File: src/rtl/truth_table_capture_if.sv
// rtl/truth_table_capture_if.sv - control/status bundle for truth_table_capture
// Optional mismatch_cnt member exists only with TRUTH_TABLE_MISMATCH_CNT_EN.
interface truth_table_capture_if;
    logic        start;
    logic [15:0] expected;
    logic [15:0] table_out;
    logic        busy;
    logic        done;
    logic        pass;
`ifdef TRUTH_TABLE_MISMATCH_CNT_EN
    logic [4:0]  mismatch_cnt;

    modport master (
        output start, expected,
        input  table_out, busy, done, pass, mismatch_cnt
    );
    modport slave (
        input  start, expected,
        output table_out, busy, done, pass, mismatch_cnt
    );
`else
    modport master (
        output start, expected,
        input  table_out, busy, done, pass
    );
    modport slave (
        input  start, expected,
        output table_out, busy, done, pass
    );
`endif
endinterface

File: src/rtl/truth_table_capture.sv
// rtl/truth_table_capture.sv - sweeps a 4-input circuit through all 16 vectors and captures its truth table
// Optional feature macro: TRUTH_TABLE_MISMATCH_CNT_EN adds ctl.mismatch_cnt.
module truth_table_capture #(
    parameter int DWELL = 50
) (
    input  logic                  clk,
    input  logic                  rst_n,
    truth_table_capture_if.slave  ctl,
    output logic                  a,
    output logic                  b,
    output logic                  c,
    output logic                  d,
    input  logic                  F
);

    localparam logic [9:0] LAST_COUNT = 10'(DWELL - 1);

    typedef enum logic [1:0] {
        IDLE  = 2'd0,
        SWEEP = 2'd1,
        DONE  = 2'd2
    } state_t;

    state_t      state;
    logic [3:0]  idx;
    logic [9:0]  count;
    logic [15:0] exp_q;
    logic [15:0] table_q;
    logic [3:0]  vec_q;
    logic        busy_q;
    logic        done_q;
    logic        pass_q;

    logic [15:0] table_next;
    logic        dwell_end;
    logic        sweep_end;

    // Table as it will look once the current vector's sample lands.
    always_comb begin
        table_next      = table_q;
        table_next[idx] = F;
    end

    assign dwell_end = (state == SWEEP) && (count == LAST_COUNT);
    assign sweep_end = dwell_end && (idx == 4'd15);

    always_ff @(posedge clk or negedge rst_n) begin
        if (!rst_n) begin
            state   <= IDLE;
            idx     <= 4'd0;
            count   <= 10'd0;
            exp_q   <= 16'h0000;
            table_q <= 16'h0000;
            vec_q   <= 4'd0;
            busy_q  <= 1'b0;
            done_q  <= 1'b0;
            pass_q  <= 1'b0;
        end else begin
            case (state)
                IDLE: begin
                    done_q <= 1'b0;
                    if (ctl.start) begin
                        state   <= SWEEP;
                        exp_q   <= ctl.expected;
                        idx     <= 4'd0;
                        count   <= 10'd0;
                        table_q <= 16'h0000;
                        pass_q  <= 1'b0;
                        vec_q   <= 4'd0;
                        busy_q  <= 1'b1;
                    end
                end
                SWEEP: begin
                    if (dwell_end) begin
                        table_q <= table_next;
                        count   <= 10'd0;
                        if (idx == 4'd15) begin
                            // Result is judged on the completed table, including the bit sampled now.
                            state  <= DONE;
                            idx    <= 4'd0;
                            vec_q  <= 4'd0;
                            busy_q <= 1'b0;
                            done_q <= 1'b1;
                            pass_q <= (table_next == exp_q);
                        end else begin
                            idx   <= idx + 4'd1;
                            vec_q <= idx + 4'd1;
                        end
                    end else begin
                        count <= count + 10'd1;
                    end
                end
                DONE: begin
                    done_q <= 1'b0;
                    state  <= IDLE;
                end
                default: begin
                    state  <= IDLE;
                    busy_q <= 1'b0;
                    done_q <= 1'b0;
                    vec_q  <= 4'd0;
                end
            endcase
        end
    end

    assign {a, b, c, d}  = vec_q;
    assign ctl.table_out = table_q;
    assign ctl.busy      = busy_q;
    assign ctl.done      = done_q;
    assign ctl.pass      = pass_q;

`ifdef TRUTH_TABLE_MISMATCH_CNT_EN
    logic [4:0] mism_q;

    function automatic logic [4:0] popcount16(input logic [15:0] v);
        logic [4:0] n;
        n = 5'd0;
        for (int i = 0; i < 16; i++) begin
            n = n + {4'd0, v[i]};
        end
        return n;
    endfunction

    always_ff @(posedge clk or negedge rst_n) begin
        if (!rst_n) begin
            mism_q <= 5'd0;
        end else if ((state == IDLE) && ctl.start) begin
            mism_q <= 5'd0;
        end else if (sweep_end) begin
            mism_q <= popcount16(table_next ^ exp_q);
        end
    end

    assign ctl.mismatch_cnt = mism_q;
`endif

endmodule

File: src/flat_wrapper.sv
// flat-port wrapper written by rule: the top's interface ports become plain ports
module truth_table_capture_flat 
#(
    parameter int DWELL = 50
)
  (clk, rst_n, a, b, c, d, F, ctl_start, ctl_expected, ctl_table_out, ctl_busy, ctl_done, ctl_pass);
  truth_table_capture_if ctl_i ();
  input  logic clk;
  input  logic rst_n;
  output logic a;
  output logic b;
  output logic c;
  output logic d;
  input  logic F;
  input wire logic [$bits(ctl_i.start)-1:0] ctl_start;
  input wire logic [$bits(ctl_i.expected)-1:0] ctl_expected;
  output wire logic [$bits(ctl_i.table_out)-1:0] ctl_table_out;
  output wire logic [$bits(ctl_i.busy)-1:0] ctl_busy;
  output wire logic [$bits(ctl_i.done)-1:0] ctl_done;
  output wire logic [$bits(ctl_i.pass)-1:0] ctl_pass;
  assign ctl_i.start = ctl_start;
  assign ctl_i.expected = ctl_expected;
  assign ctl_table_out = ctl_i.table_out;
  assign ctl_busy = ctl_i.busy;
  assign ctl_done = ctl_i.done;
  assign ctl_pass = ctl_i.pass;
  truth_table_capture #(.DWELL(DWELL)) u_core (.clk(clk), .rst_n(rst_n), .ctl(ctl_i), .a(a), .b(b), .c(c), .d(d), .F(F));
endmodule
File: config.mk
export PLATFORM = asap7
export DESIGN_NAME = truth_table_capture_flat
export DESIGN_NICKNAME = d
export VERILOG_FILES = /design/src/rtl/truth_table_capture_if.sv /design/src/rtl/truth_table_capture.sv /design/src/flat_wrapper.sv
export SDC_FILE = /design/constraint.sdc
export NUM_CORES = 1
export LEC_CHECK = 0
export BUFFER_PORTS_ARGS = -buffer_cell BUFx2_ASAP7_75t_R
export CORE_MARGIN = 0.5
export CORE_UTILIZATION = 64
export CORNER = TC
export CTS_CLUSTER_DIAMETER = 25
export DETAILED_ROUTE_END_ITERATION = 8
export PLACE_DENSITY = 0.88
export SYNTH_ARGS = -nofsm -noshare
export SYNTH_HDL_FRONTEND = slang
export SYNTH_SLANG_ARGS = --single-unit
File: constraint.sdc
# times in ps, capacitances in fF
create_clock -name clk -period 550 [get_ports clk]
set_input_delay 110 -clock clk [delete_from_list [all_inputs] [get_ports clk]]
set_output_delay 110 -clock clk [all_outputs]
set_load 2 [all_outputs]
# == Word-level counts from Yosys, hierarchy flattened ==
# Index checks and enable logic that the tools add are counted.
# totals
out_inout_bits,23
elab_cells,63
inputBits,20
ff_bits,55
# classes
n_eq_ne,8
n_reduce_logical,12
bitwise_logic,1
mux,29
addsub,2
n_lt_le_gt_ge,2
# op_table
operator,count
$mux W16,2
$pmux W16 S2,1
$mux W10,2
$pmux W10 S2,1
$bwmux W16,1
$eq A16 B16 Y1,1
$mux W4,3
$pmux W4 S3,1
$add A10 B1 Y10 const B,1
$eq A10 B6 Y1 const B,1
$mux W1,10
$reduce_and A3 Y1,3
$pmux W4 S2,1
$reduce_and A4 Y1,2
$mux W2,3
$reduce_and A2 Y1,3
$lt A4 B5 Y1 const B,1
$add A4 B1 Y4 const B,1
$demux W1 S4,1
$eq A4 B4 Y1 const B,1
$ge A4 B1 Y1 const B,1
$ne A2 B2 Y1 const B,2
$pmux W2 S2,1
$pmux W1 S3,1
other kinds (8),9

# == Longest topological paths before layout ==
# Gate-level depths: netlist (run 1).
# depth
ltp_word,9
depth_mapped,8
depth_no_buf,6

# == Least setup slack after synthesis (run 1) ==
# Ideal clock, no wire load.
# synth_timing
path_type,input to register
startpoint,in F
endpoint,"reg u_core.pass_q, in the netlist u_core.ctl.pass"
required_time_ps,529.1
setup_slack_ps,235.1
t_arrival_ps,294.0
setup_ps,20.9
path_stages,6
path_buffers,0
cell_sequence,INVx1 > AND5x1 > AO211x2 > AND4x1 > AND4x1 > AO32x2
# synth_via
elab_chain_len,5
# synth_rtl
element,line,text
"start, declared",flat_wrapper.sv:14,input logic F;
$bwmux W16,truth_table_capture.sv:41,table_next[idx] = F;
$eq A16 B16 Y1,truth_table_capture.sv:84,pass_q <= (table_next == exp_q);
$mux W1,truth_table_capture.sv:77,if (idx == 4'd15) begin
$mux W1,truth_table_capture.sv:74,if (dwell_end) begin
$pmux W1 S2,truth_table_capture.sv:59,case (state)
"end signal, assigned",truth_table_capture.sv:84,
"end, declared",truth_table_capture.sv:32,logic pass_q;
# No other way between the ends. The select of a mux whose other input is x is not followed.
# A chain may end at the register's enable or synchronous reset.

# == Final worst setup path (run 1) ==
# layout_timing
startpoint,reg u_core.state[0]
endpoint,"reg u_core.table_q[8], in the netlist u_core.ctl.table_out[8]"
# layout_via
elab_chain_len,4
word_cells_on_any_way,8
classes_between,3 x eq/ne; 1 x mux; 4 x reduce/logical
# layout_rtl
element,line,text
"start, declared",truth_table_capture.sv:24,state_t state;
"start signal, assigned",truth_table_capture.sv:49,state <= IDLE;
"start signal, assigned",truth_table_capture.sv:63,state <= SWEEP;
"start signal, assigned",truth_table_capture.sv:79,state <= DONE;
$eq A2 B1 Y1,"truth_table_capture.sv:44, truth_table_capture.sv:59",
$logic_and A1 B1 Y1,truth_table_capture.sv:44,assign dwell_end = (state == SWEEP) && (count == LAST_COUNT);
$ne A2 B1 Y1 (no line),n/a,
$reduce_and A3 Y1 (no line),n/a,
"end signal, assigned",truth_table_capture.sv:75,table_q <= table_next;
"end, declared",truth_table_capture.sv:28,logic [15:0] table_q;
# Parallel ways exist; a longest one is shown, timed or not.

==> flow_summary.ini, run 1 <==
[layout]
fin_area_um2 = 55.5
fill_cells = 392
drive_gt1_share_pct = 24.8
final_util_pct = 73.5
multi_input_area_um2 = 24.8
regArea_um2 = 20.8
area_growth_pct = 12.2
nets = 463
diodes = 0

[critical_path]
rr_worst_depth = 6
worstPathCellList = INVx1 > AND2x2 > AND3x1 > NOR2x1 > OR3x1 > OAI21x1
cp-end-kind = register
ff2ff_setup_slack_ps = 110
critPathLaunchType = register
r2r_start = u_core.state[0]$_DFFE_PN0P_
arrival_ps = 480
max_stage_delay_ps = 91
slowest_stage = NOR2x1
critPathBufInv = 1
reg2reg_to = u_core.ctl.table_out[8]$_DFFE_PN0P_
crit_type = reg -> reg
cpLargestDelayFamily = simple AND/OR/NAND/NOR gates
path_max_fanout = 22
critPathRequiredTime_ps = 590

[yosys]
ys_ff_latch = 55
yosys.area_share.simple_pct = 25.1
async_flop_share_pct = 100
synth_fa_ha_area_share_pct = 0
synth_area_leaders = DFFASRHQNx1, AO21x1, NOR2x1
yosysWarnings = 1
synthCells = 361
yosysTopAreaCellShare_pct = 42.1
synth_comb_area_leader = simple AND/OR/NAND/NOR gates
syn-cell-area_um2 = 49.5
synthFlopType = DFFASRHQNx1
synth_xor_area_share_pct = 3.24
synth_compound_area_share_pct = 21.8
synth.distinct_cells = 39
synth_seq_area_share_pct = 42.1
syn_area_per_cell_um2 = 0.137
synth_top_area_cell = DFFASRHQNx1

[cts]
insertion_delay_ps = 60
ctsResizeCount = 0
cts.clk_slew.worst_paths_ps = 50
cts_root_buffer = BUFx2
cts_setup_buffers = 0
cts_tree = built
clock_sinks = 55
cts_hold_buf = 0
clock_tree.buffer_depth = 2
cts_buffers = 5
htreeDepth = 2

[timing]
period_share_pct = 80.0
tns_ps = 0
setup_violations = 0
finalMaxSlewViolations = 0
clock_skew_ps = 7.98
max_slew_margin_pct = 23.6
min_period_ps = 440
timing_hold_violations_final = 0
fmax_ghz = 2.27
rsz0062_at_grt = no
tightest_slew_ps = 244

[grt]
grt_usage_pct = 13.2
grt_overflow = 0
grt_pass1_wl_mm = 1.64
grt_max_degree = 56
grt_pass1_vias = 3427

[die]
io_pins = 43
fp.dieH_um = 9.79
fp.dieArea_um2 = 95.9
die_x_um = 9.79
core_um2 = 75.6
initial_core_util_pct = 65.5
rows = 32

[power]
powerDensity_mw_per_mm2 = 5970
p_leak_uw = 0.0397
ir_drop_mv = 1.63

[drt]
first_pass_iters = 4
drc = 0
drt-initial-drc-count = 138
ant_nets = 0
totalWireLength_mm = 1.00
vias = 3899
wl_per_cell_um = 1.98
via_per_inst = 7.69

[worst_hold_path]
min_path_cells = 1
worstHoldPathType = reg -> reg
min_to = u_core.ctl.table_out[12]$_DFFE_PN0P_
hold_start = u_core.ctl.table_out[12]$_DFFE_PN0P_

[status]
outcome = completed

[run]
maxCapViolations = 0

[placement]
gp_congestion = 0.603
place_area_um2 = 55.0
hpwl_um = 721
port-buffer-count = 42
## final cells by class
class	count	area share [%]
multi-input combinational	239	44.6
sequential	55	37.6
timing repair buffer	43	5.67
tie	55	4.33
inverter	44	3.55
tap	64	3.36
clock buffer	5	0.657
clock inverter	2	0.289
## cells by family after synthesis
logic type | after synthesis
and+or+nand+nor | 132
AOI/OAI and AO/OA | 97
buffers and inverters | 66
DFF | 55
xor gates and xnor gates | 10
other | 1
## worst reg2reg max path, stage by stage, from the launching register on
cell	delay (ps)
DFFASRHQNx1	78
INVx1	35
AND2x2	59
AND3x1	81
NOR2x1	92
OR3x1	56
OAI21x1	18
## cells in the mapped netlist (3+ instances only)
cell type / n
AO21x1: 58
OR2x2: 10
AND4x1: 16
AND3x1: 15
OA21x2: 4
NOR2x1: 21
XOR2x2: 4
AO32x1: 3
OR4x1: 12
NAND2x1: 13
DFFASRHQNx1: 55
INVx1: 41
BUFx3: 4
INVx2: 3
BUFx2: 15
AND2x2: 17
AND5x1: 7
OR3x1: 16
XNOR2x2: 6
AO31x2: 4
OAI21x1: 11
## cell usage in the layout, fill, tap and decap left out, types with 13 or more instances in the layout
| master | Yosys | layout |
|---|---|---|
| NAND2x1 | 13 | 13 |
| INVx1 | 41 | 41 |
| OR3x1 | 16 | 16 |
| AND2x2 | 17 | 17 |
| AO21x1 | 58 | 58 |
| TIEHIx1 | 1 | 55 |
| DFFASRHQNx1 | 55 | 55 |
| AND3x1 | 15 | 15 |
| BUFx2 | 15 | 47 |
| NOR2x1 | 21 | 21 |
| AND4x1 | 16 | 16 |
## report_power, final
group          leakage [uW]  switching [uW]  internal (uW)
combinational        0.0306            61.2           68.9
sequential          0.00860            30.2            123
clock              0.000520            36.8           11.1
## worst max path at each step
stage	from	endpoint	slack (ps)	depth (start not counted)
4_1_cts	u_core.state[0]$_DFFE_PN0P_	u_core.ctl.table_out[8]$_DFFE_PN0P_	122	6
6_report	u_core.state[0]$_DFFE_PN0P_	u_core.ctl.table_out[8]$_DFFE_PN0P_	110	6
3_3_place_gp	u_core.state[0]$_DFFE_PN0P_	u_core.ctl.table_out[8]$_DFFE_PN0P_	138	6
2_1_floorplan	F	u_core.ctl.pass$_DFFE_PN0P_	235	6
3_5_place_dp	u_core.state[0]$_DFFE_PN0P_	u_core.ctl.table_out[8]$_DFFE_PN0P_	128	6
5_1_grt	u_core.state[0]$_DFFE_PN0P_	u_core.ctl.table_out[11]$_DFFE_PN0P_	105	6
## flip-flops by register name, indices dropped and copies added, names as in the netlist
name and flops:
u_core.ctl.table_out 16, u_core.exp_q 16, u_core.count 10, u_core.idx 4, u_core.vec_q 4, u_core.state 2
u_core.ctl.busy 1, u_core.ctl.done 1, u_core.ctl.pass 1
## routing by layer
layer,GRT usage [%],vias to the layer above,wire length [um]
M7,0,-,0
M6,0,0,1
M5,2.97,4,26
M4,3.15,42,142
M3,25.7,378,497
M2,33.1,2109,335
M1,-,1366,-
## metrics by stage
step / setup slack, ps / hold slack [ps] / std cells / total power, uW
final: 110 / 54.7 / 507 / 332
after global routing: 105 / 56.2 / 507 / 343
after detailed placement: 128 / 57.5 / 500 / 285
after CTS: 122 / 54.7 / 507 / 330
after floorplan: 235 / 54.8 / 415 / 258
after global placement: 138 / 56.6 / 500 / 282
Note: power is estimated with default switching activity, not from simulation.
==> run 2, diff against run 1 <==
- ABC_AREA: default -> 1
- CORE_UTILIZATION: 64 -> 60
- PLACE_DENSITY: 0.88 -> 0.83
- clock period: 550 -> 460 ps (I/O delays scaled with it)
==> run 2 against run 1 <==
Sequential share of layout area decreased by 3.6 points. Via count decreased by 1.9%. Worst hold slack got worse by 13 ps. Critical path type unchanged. Critical endpoint is now u_core.idx[1]$_DFFE_PN0P_. Cell count increased by 13%. Count of clock-buffer cells in the layout increased by 2. First-iteration DRC count decreased by 51%. Die area increased by 15%.
==> flow_summary.ini, run 2 <==
[timing]
setup_violations = 0
timing_hold_violations_final = 0
rsz0062_at_grt = no
max_slew_margin_pct = 25.7
finalMaxSlewViolations = 0
tns_ps = 0
fmax_ghz = 2.83
clock_skew_ps = 7.01
period_share_pct = 76.9
tightest_slew_ps = 238
min_period_ps = 354
hold-worst-slack_ps = 41.7

[power]
powerDensity_mw_per_mm2 = 2910
p_total_uw = 179
p_leak_uw = 0.0511
ir_drop_mv = 1.44

[cts]
cts_buffers = 5
cts_root_buffer = BUFx2
clock_tree.buffer_depth = 2
ctsResizeCount = 0
htreeDepth = 2
cts_setup_buffers = 0
insertion_delay_ps = 61
cts.clk_slew.worst_paths_ps = 50
cts_hold_buf = 0
cts_tree = built
clock_sinks = 55

[drt]
via_per_inst = 6.65
wirelength_m2_um = 384
first_pass_iters = 4
totalWireLength_mm = 1.01
wl_m3_um = 504
vias = 3825
drc = 0
route.m4.wl_um = 107
wl_per_cell_um = 1.76
drt-initial-drc-count = 67
ant_nets = 0

[layout]
final_util_pct = 68.8
diodes = 0
nets = 524
area_growth_pct = 13.2
fill_cells = 517
final_cell_mix = DFFASRHQNx1, TIEHIx1, INVx1, NOR2x1, AO21x1
drive_gt1_share_pct = 16.4

[grt]
grt_pass1_wl_mm = 1.69
grt_usage_pct = 11.9
grt_overflow = 0
grt_max_degree = 56
grt_pass1_vias = 3445

[critical_path]
reg2reg_to = u_core.idx[1]$_DFFE_PN0P_
critPathLaunchType = register
critPathBufInv = 1
cp-end-kind = register
rr_worst_depth = 6
ff2ff_setup_slack_ps = 106
path_max_fanout = 21
max_stage_delay_ps = 89
worstPathCellList = OR4x1 > OAI21x1 > NAND2x2 > BUFx3 > OR4x1 > OAI21x1
slowest_stage = DFFASRHQNx1
r2r_start = u_core.count[0]$_DFFE_PN0P_
crit_type = reg -> reg
arrival_ps = 394
cpLargestDelayFamily = simple AND/OR/NAND/NOR gates
critPathRequiredTime_ps = 500

[yosys]
yosysTopAreaCellShare_pct = 38.4
synthFlopType = DFFASRHQNx1
synth_top_area_cell = DFFASRHQNx1
ys_ff_latch = 55
synth_seq_area_share_pct = 38.4
synthCells = 410
yosysWarnings = 1
syn_area_per_cell_um2 = 0.132
synth_area_leaders = DFFASRHQNx1, NOR2x1, AO21x1
yosys-top-cells-count = DFFASRHQNx1, INVx1, NOR2x1
async_flop_share_pct = 100
syn-cell-area_um2 = 54.3
synth.distinct_cells = 26
synth_most_common_cell = DFFASRHQNx1

[die]
io_pins = 43
fp.dieArea_um2 = 110
core_um2 = 89.3
rows = 35
fp.dieH_um = 10.5
die_x_um = 10.5
initial_core_util_pct = 60.8

[placement]
hpwl_um = 780
port-buffer-count = 42
gp_congestion = 0.592

[worst_hold_path]
min_to = u_core.exp_q[12]$_DFFE_PN0P_
worstHoldPathType = in -> reg
hold_start = ctl_expected[12]
min_path_cells = 2

[status]
outcome = completed

[run]
maxCapViolations = 0
## run 2: per-stage QoR
stage	cell area, um^2	setup slack (ps)	std cells
after floorplan	56.6	174	464
after global placement	60.7	98.4	567
after detailed placement	60.7	93.7	567
after CTS	61.5	112	575
after global routing	61.5	93.7	575
final	61.5	106	575
## run 2: cell families (layout without fill, tap and decap cells)
logic type | after synthesis | in the layout | share of synthesized area [%]
simple gates | 155 | 155 | 29.3
compound gates | 122 | 122 | 23.9
buf+inv | 76 | 117 | 8.08
flops | 55 | 55 | 38.4
other cells | 1 | 55 | 0.0806
xor+xnor | 1 | 1 | 0.295
## run 2: power breakdown
group	internal [uW]	switching (uW)	leakage (uW)	total, uW
Sequential	97.9	0	0.00963	97.9
Combinational	2.95	8.99	0.0407	12.0
Clock	23.5	45.3	0.000819	68.8
## run 2: worst max-delay path by stage
stage	start	end	cells after the start	slack [ps]
6_report	u_core.count[0]$_DFFE_PN0P_	u_core.idx[1]$_DFFE_PN0P_	6	106
5_1_grt	u_core.count[5]$_DFFE_PN0P_	u_core.idx[1]$_DFFE_PN0P_	9	94
4_1_cts	u_core.count[0]$_DFFE_PN0P_	u_core.idx[1]$_DFFE_PN0P_	6	112
3_5_place_dp	ctl_start	u_core.vec_q[1]$_DFFE_PN0P_	8	94
3_3_place_gp	ctl_start	u_core.vec_q[1]$_DFFE_PN0P_	8	98
2_1_floorplan	F	u_core.ctl.pass$_DFFE_PN0P_	10	174
## run 2: routing by layer
layer | part of all wire [%] | track usage [%] | vias up
M1 | - | - | 1467
M2 | 38 | 30.3 | 2075
M3 | 50 | 23.8 | 256
M4 | 11 | 2.43 | 27
M5 | 1.6 | 1.83 | 0
M6 | 0 | 0 | 0
M7 | 0 | 0 | -
## run 2: layout make-up
type,count,area (um^2),share of cell area [%]
clock buffer,7,0.642,1.04
timing repair buffer,48,3.59,5.84
tap,70,2.04,3.32
inverter,61,2.84,4.63
clock inverter,1,0.0875,0.142
sequential,55,20.8,33.9
tie,55,2.41,3.91
multi-input combinational,278,29.0,47.2
==> run 3, diff against run 2 <==
- clock period: 460 -> 370 ps (I/O delays scaled with it)
==> run 3 against run 2 <==
Worst setup slack worse by 72 ps. Combinational power rose by 24%. Flip-flop and latch count did not move. Global-route usage barely moved. Sequential share of layout area grew 0.073 points. Cell count stayed put. Non-clock buffer count rose by 1. Critical path type unchanged. Core utilization is 0.15 points lower. Wire length about the same. Largest power group unchanged. Critical path depth up 1.
==> flow_summary.ini, run 3 (same netlist as run 2, synthesis figures left out) <==
[run]
maxCapViolations = 0

[critical_path]
reg2reg_to = u_core.count[5]$_DFFE_PN0P_
rr_worst_depth = 7
crit_type = reg -> reg
critPathRequiredTime_ps = 412
cp.depth = 7
cpLargestDelayFamily = buffers and inverters
critPathLaunchType = register
r2r_start = u_core.state[1]$_DFFE_PN0P_
critPathBufInv = 3
ff2ff_setup_slack_ps = 35
startpoint = u_core.state[1]$_DFFE_PN0P_
arrival_ps = 378
critPathCapture = u_core.count[5]$_DFFE_PN0P_
path_max_fanout = 16
cp-end-kind = register
worstPathCellList = INVx2 > AO21x1 > INVx1 > NAND2x2 > INVx2 > AO21x1 > AOI21x1
slowest_stage = DFFASRHQNx1
max_stage_delay_ps = 83

[drt]
totalWireLength_mm = 1.01
vias = 3844
first_pass_iters = 4
route.m4.wl_um = 106
wl_per_cell_um = 1.76
drc = 0
wirelength_m2_um = 378
ant_nets = 0
drt-initial-drc-count = 71
via_per_inst = 6.69
wl_m3_um = 507

[cts]
cts.clk_slew.worst_paths_ps = 46
clock_tree.buffer_depth = 2
cts_hold_buf = 0
insertion_delay_ps = 60
cts_setup_buffers = 0
cts_tree = built
htreeDepth = 2
cts_buffers = 5
ctsResizeCount = 0
cts_root_buffer = BUFx2
clock_sinks = 55

[die]
initial_core_util_pct = 60.8
io_pins = 43
fp.dieArea_um2 = 110
fp.dieH_um = 10.5
rows = 35
die_x_um = 10.5
core_um2 = 89.3

[timing]
fmax_ghz = 2.98
rsz0062_at_grt = no
min_period_ps = 335
tns_ps = 0
setup_violations = 0
max_slew_margin_pct = 26.0
finalMaxSlewViolations = 0
period_share_pct = 90.6
clock_skew_ps = 7.07
timing_hold_violations_final = 0
tightest_slew_ps = 237

[power]
p_total_uw = 208
powerDensity_mw_per_mm2 = 3390
p_leak_uw = 0.0510
ir_drop_mv = 1.48

[grt]
grt_pass1_wl_mm = 1.70
grt_usage_pct = 11.9
grt_overflow = 0
grt_pass1_vias = 3628
grt_max_degree = 56

[layout]
final_cell_mix = DFFASRHQNx1, TIEHIx1, INVx1, NOR2x1, AO21x1
diodes = 0
nets = 525
drive_gt1_share_pct = 16.4
area_growth_pct = 13.0

[worst_hold_path]
worstHoldPathType = in -> reg

[placement]
port-buffer-count = 42
hpwl_um = 779
gp_congestion = 0.585

[status]
outcome = completed
[run 3: metrics by stage]
step / cells / instance area, um^2 / utilization [%] / worst slack [ps] / hold WS (ps)
2_1_floorplan: 464 / 56.6 / - / 88.5 / 52.8
3_3_place_gp: 568 / 60.8 / 68.1 / 43.8 / 56.0
3_5_place_dp: 568 / 60.8 / 68.1 / 37.6 / 56.9
4_1_cts: 575 / 61.3 / 68.7 / 39.1 / 25.3
5_1_grt: 575 / 61.3 / 68.7 / 22.6 / 21.8
6_report: 575 / 61.3 / 68.7 / 34.6 / 25.9
[run 3: where the power goes]
| group | leakage (uW) | internal [uW] | switching (uW) |
|---|---|---|---|
| Clock | 0.000486 | 17.7 | 53.6 |
| Combinational | 0.0409 | 3.67 | 11.2 |
| Sequential | 0.00963 | 122 | 0 |
| Total | 0.0510 | 143 | 64.7 |
[run 3: worst register-to-register path: stages (launching register included)]
cell	delay, ps
DFFASRHQNx1	83
INVx2	22
AO21x1	34
INVx1	39
NAND2x2	52
INVx2	43
AO21x1	34
AOI21x1	13
[run 3: worst min path at each step]
stage	slack (ps)	end	cells past startpoint	start
floorplan	53	u_core.count[0]$_DFFE_PN0P_	0	rst_n
global placement	56	u_core.ctl.done$_DFFE_PN0P_	1	u_core.ctl.done$_DFFE_PN0P_
detailed placement	57	u_core.ctl.table_out[12]$_DFFE_PN0P_	1	u_core.ctl.table_out[12]$_DFFE_PN0P_
CTS	25	u_core.exp_q[5]$_DFFE_PN0P_	2	ctl_expected[5]
global route	22	u_core.exp_q[15]$_DFFE_PN0P_	2	ctl_expected[15]
finish	26	u_core.exp_q[14]$_DFFE_PN0P_	2	ctl_expected[14]
[run 3: final cells by class]
class | count | area (um^2)
inverters | 61 | 2.84
clock buffers | 6 | 0.437
repair buffers | 49 | 3.67
multi-input cells | 278 | 29.0
flip-flops and latches | 55 | 20.8
fillers | 513 | 28.0
tie cells | 55 | 2.41
clock inverters | 1 | 0.0729
well taps | 70 | 2.04
[run 3: per-layer routing]
| metal | global-route usage, % | share of wire (%) |
|---|---|---|
| M7 | 0 | 0 |
| M2 | 29.9 | 37 |
| M3 | 24.1 | 50 |
| M5 | 2.14 | 2.0 |
| M4 | 2.32 | 10 |
| M6 | 0 | 0 |
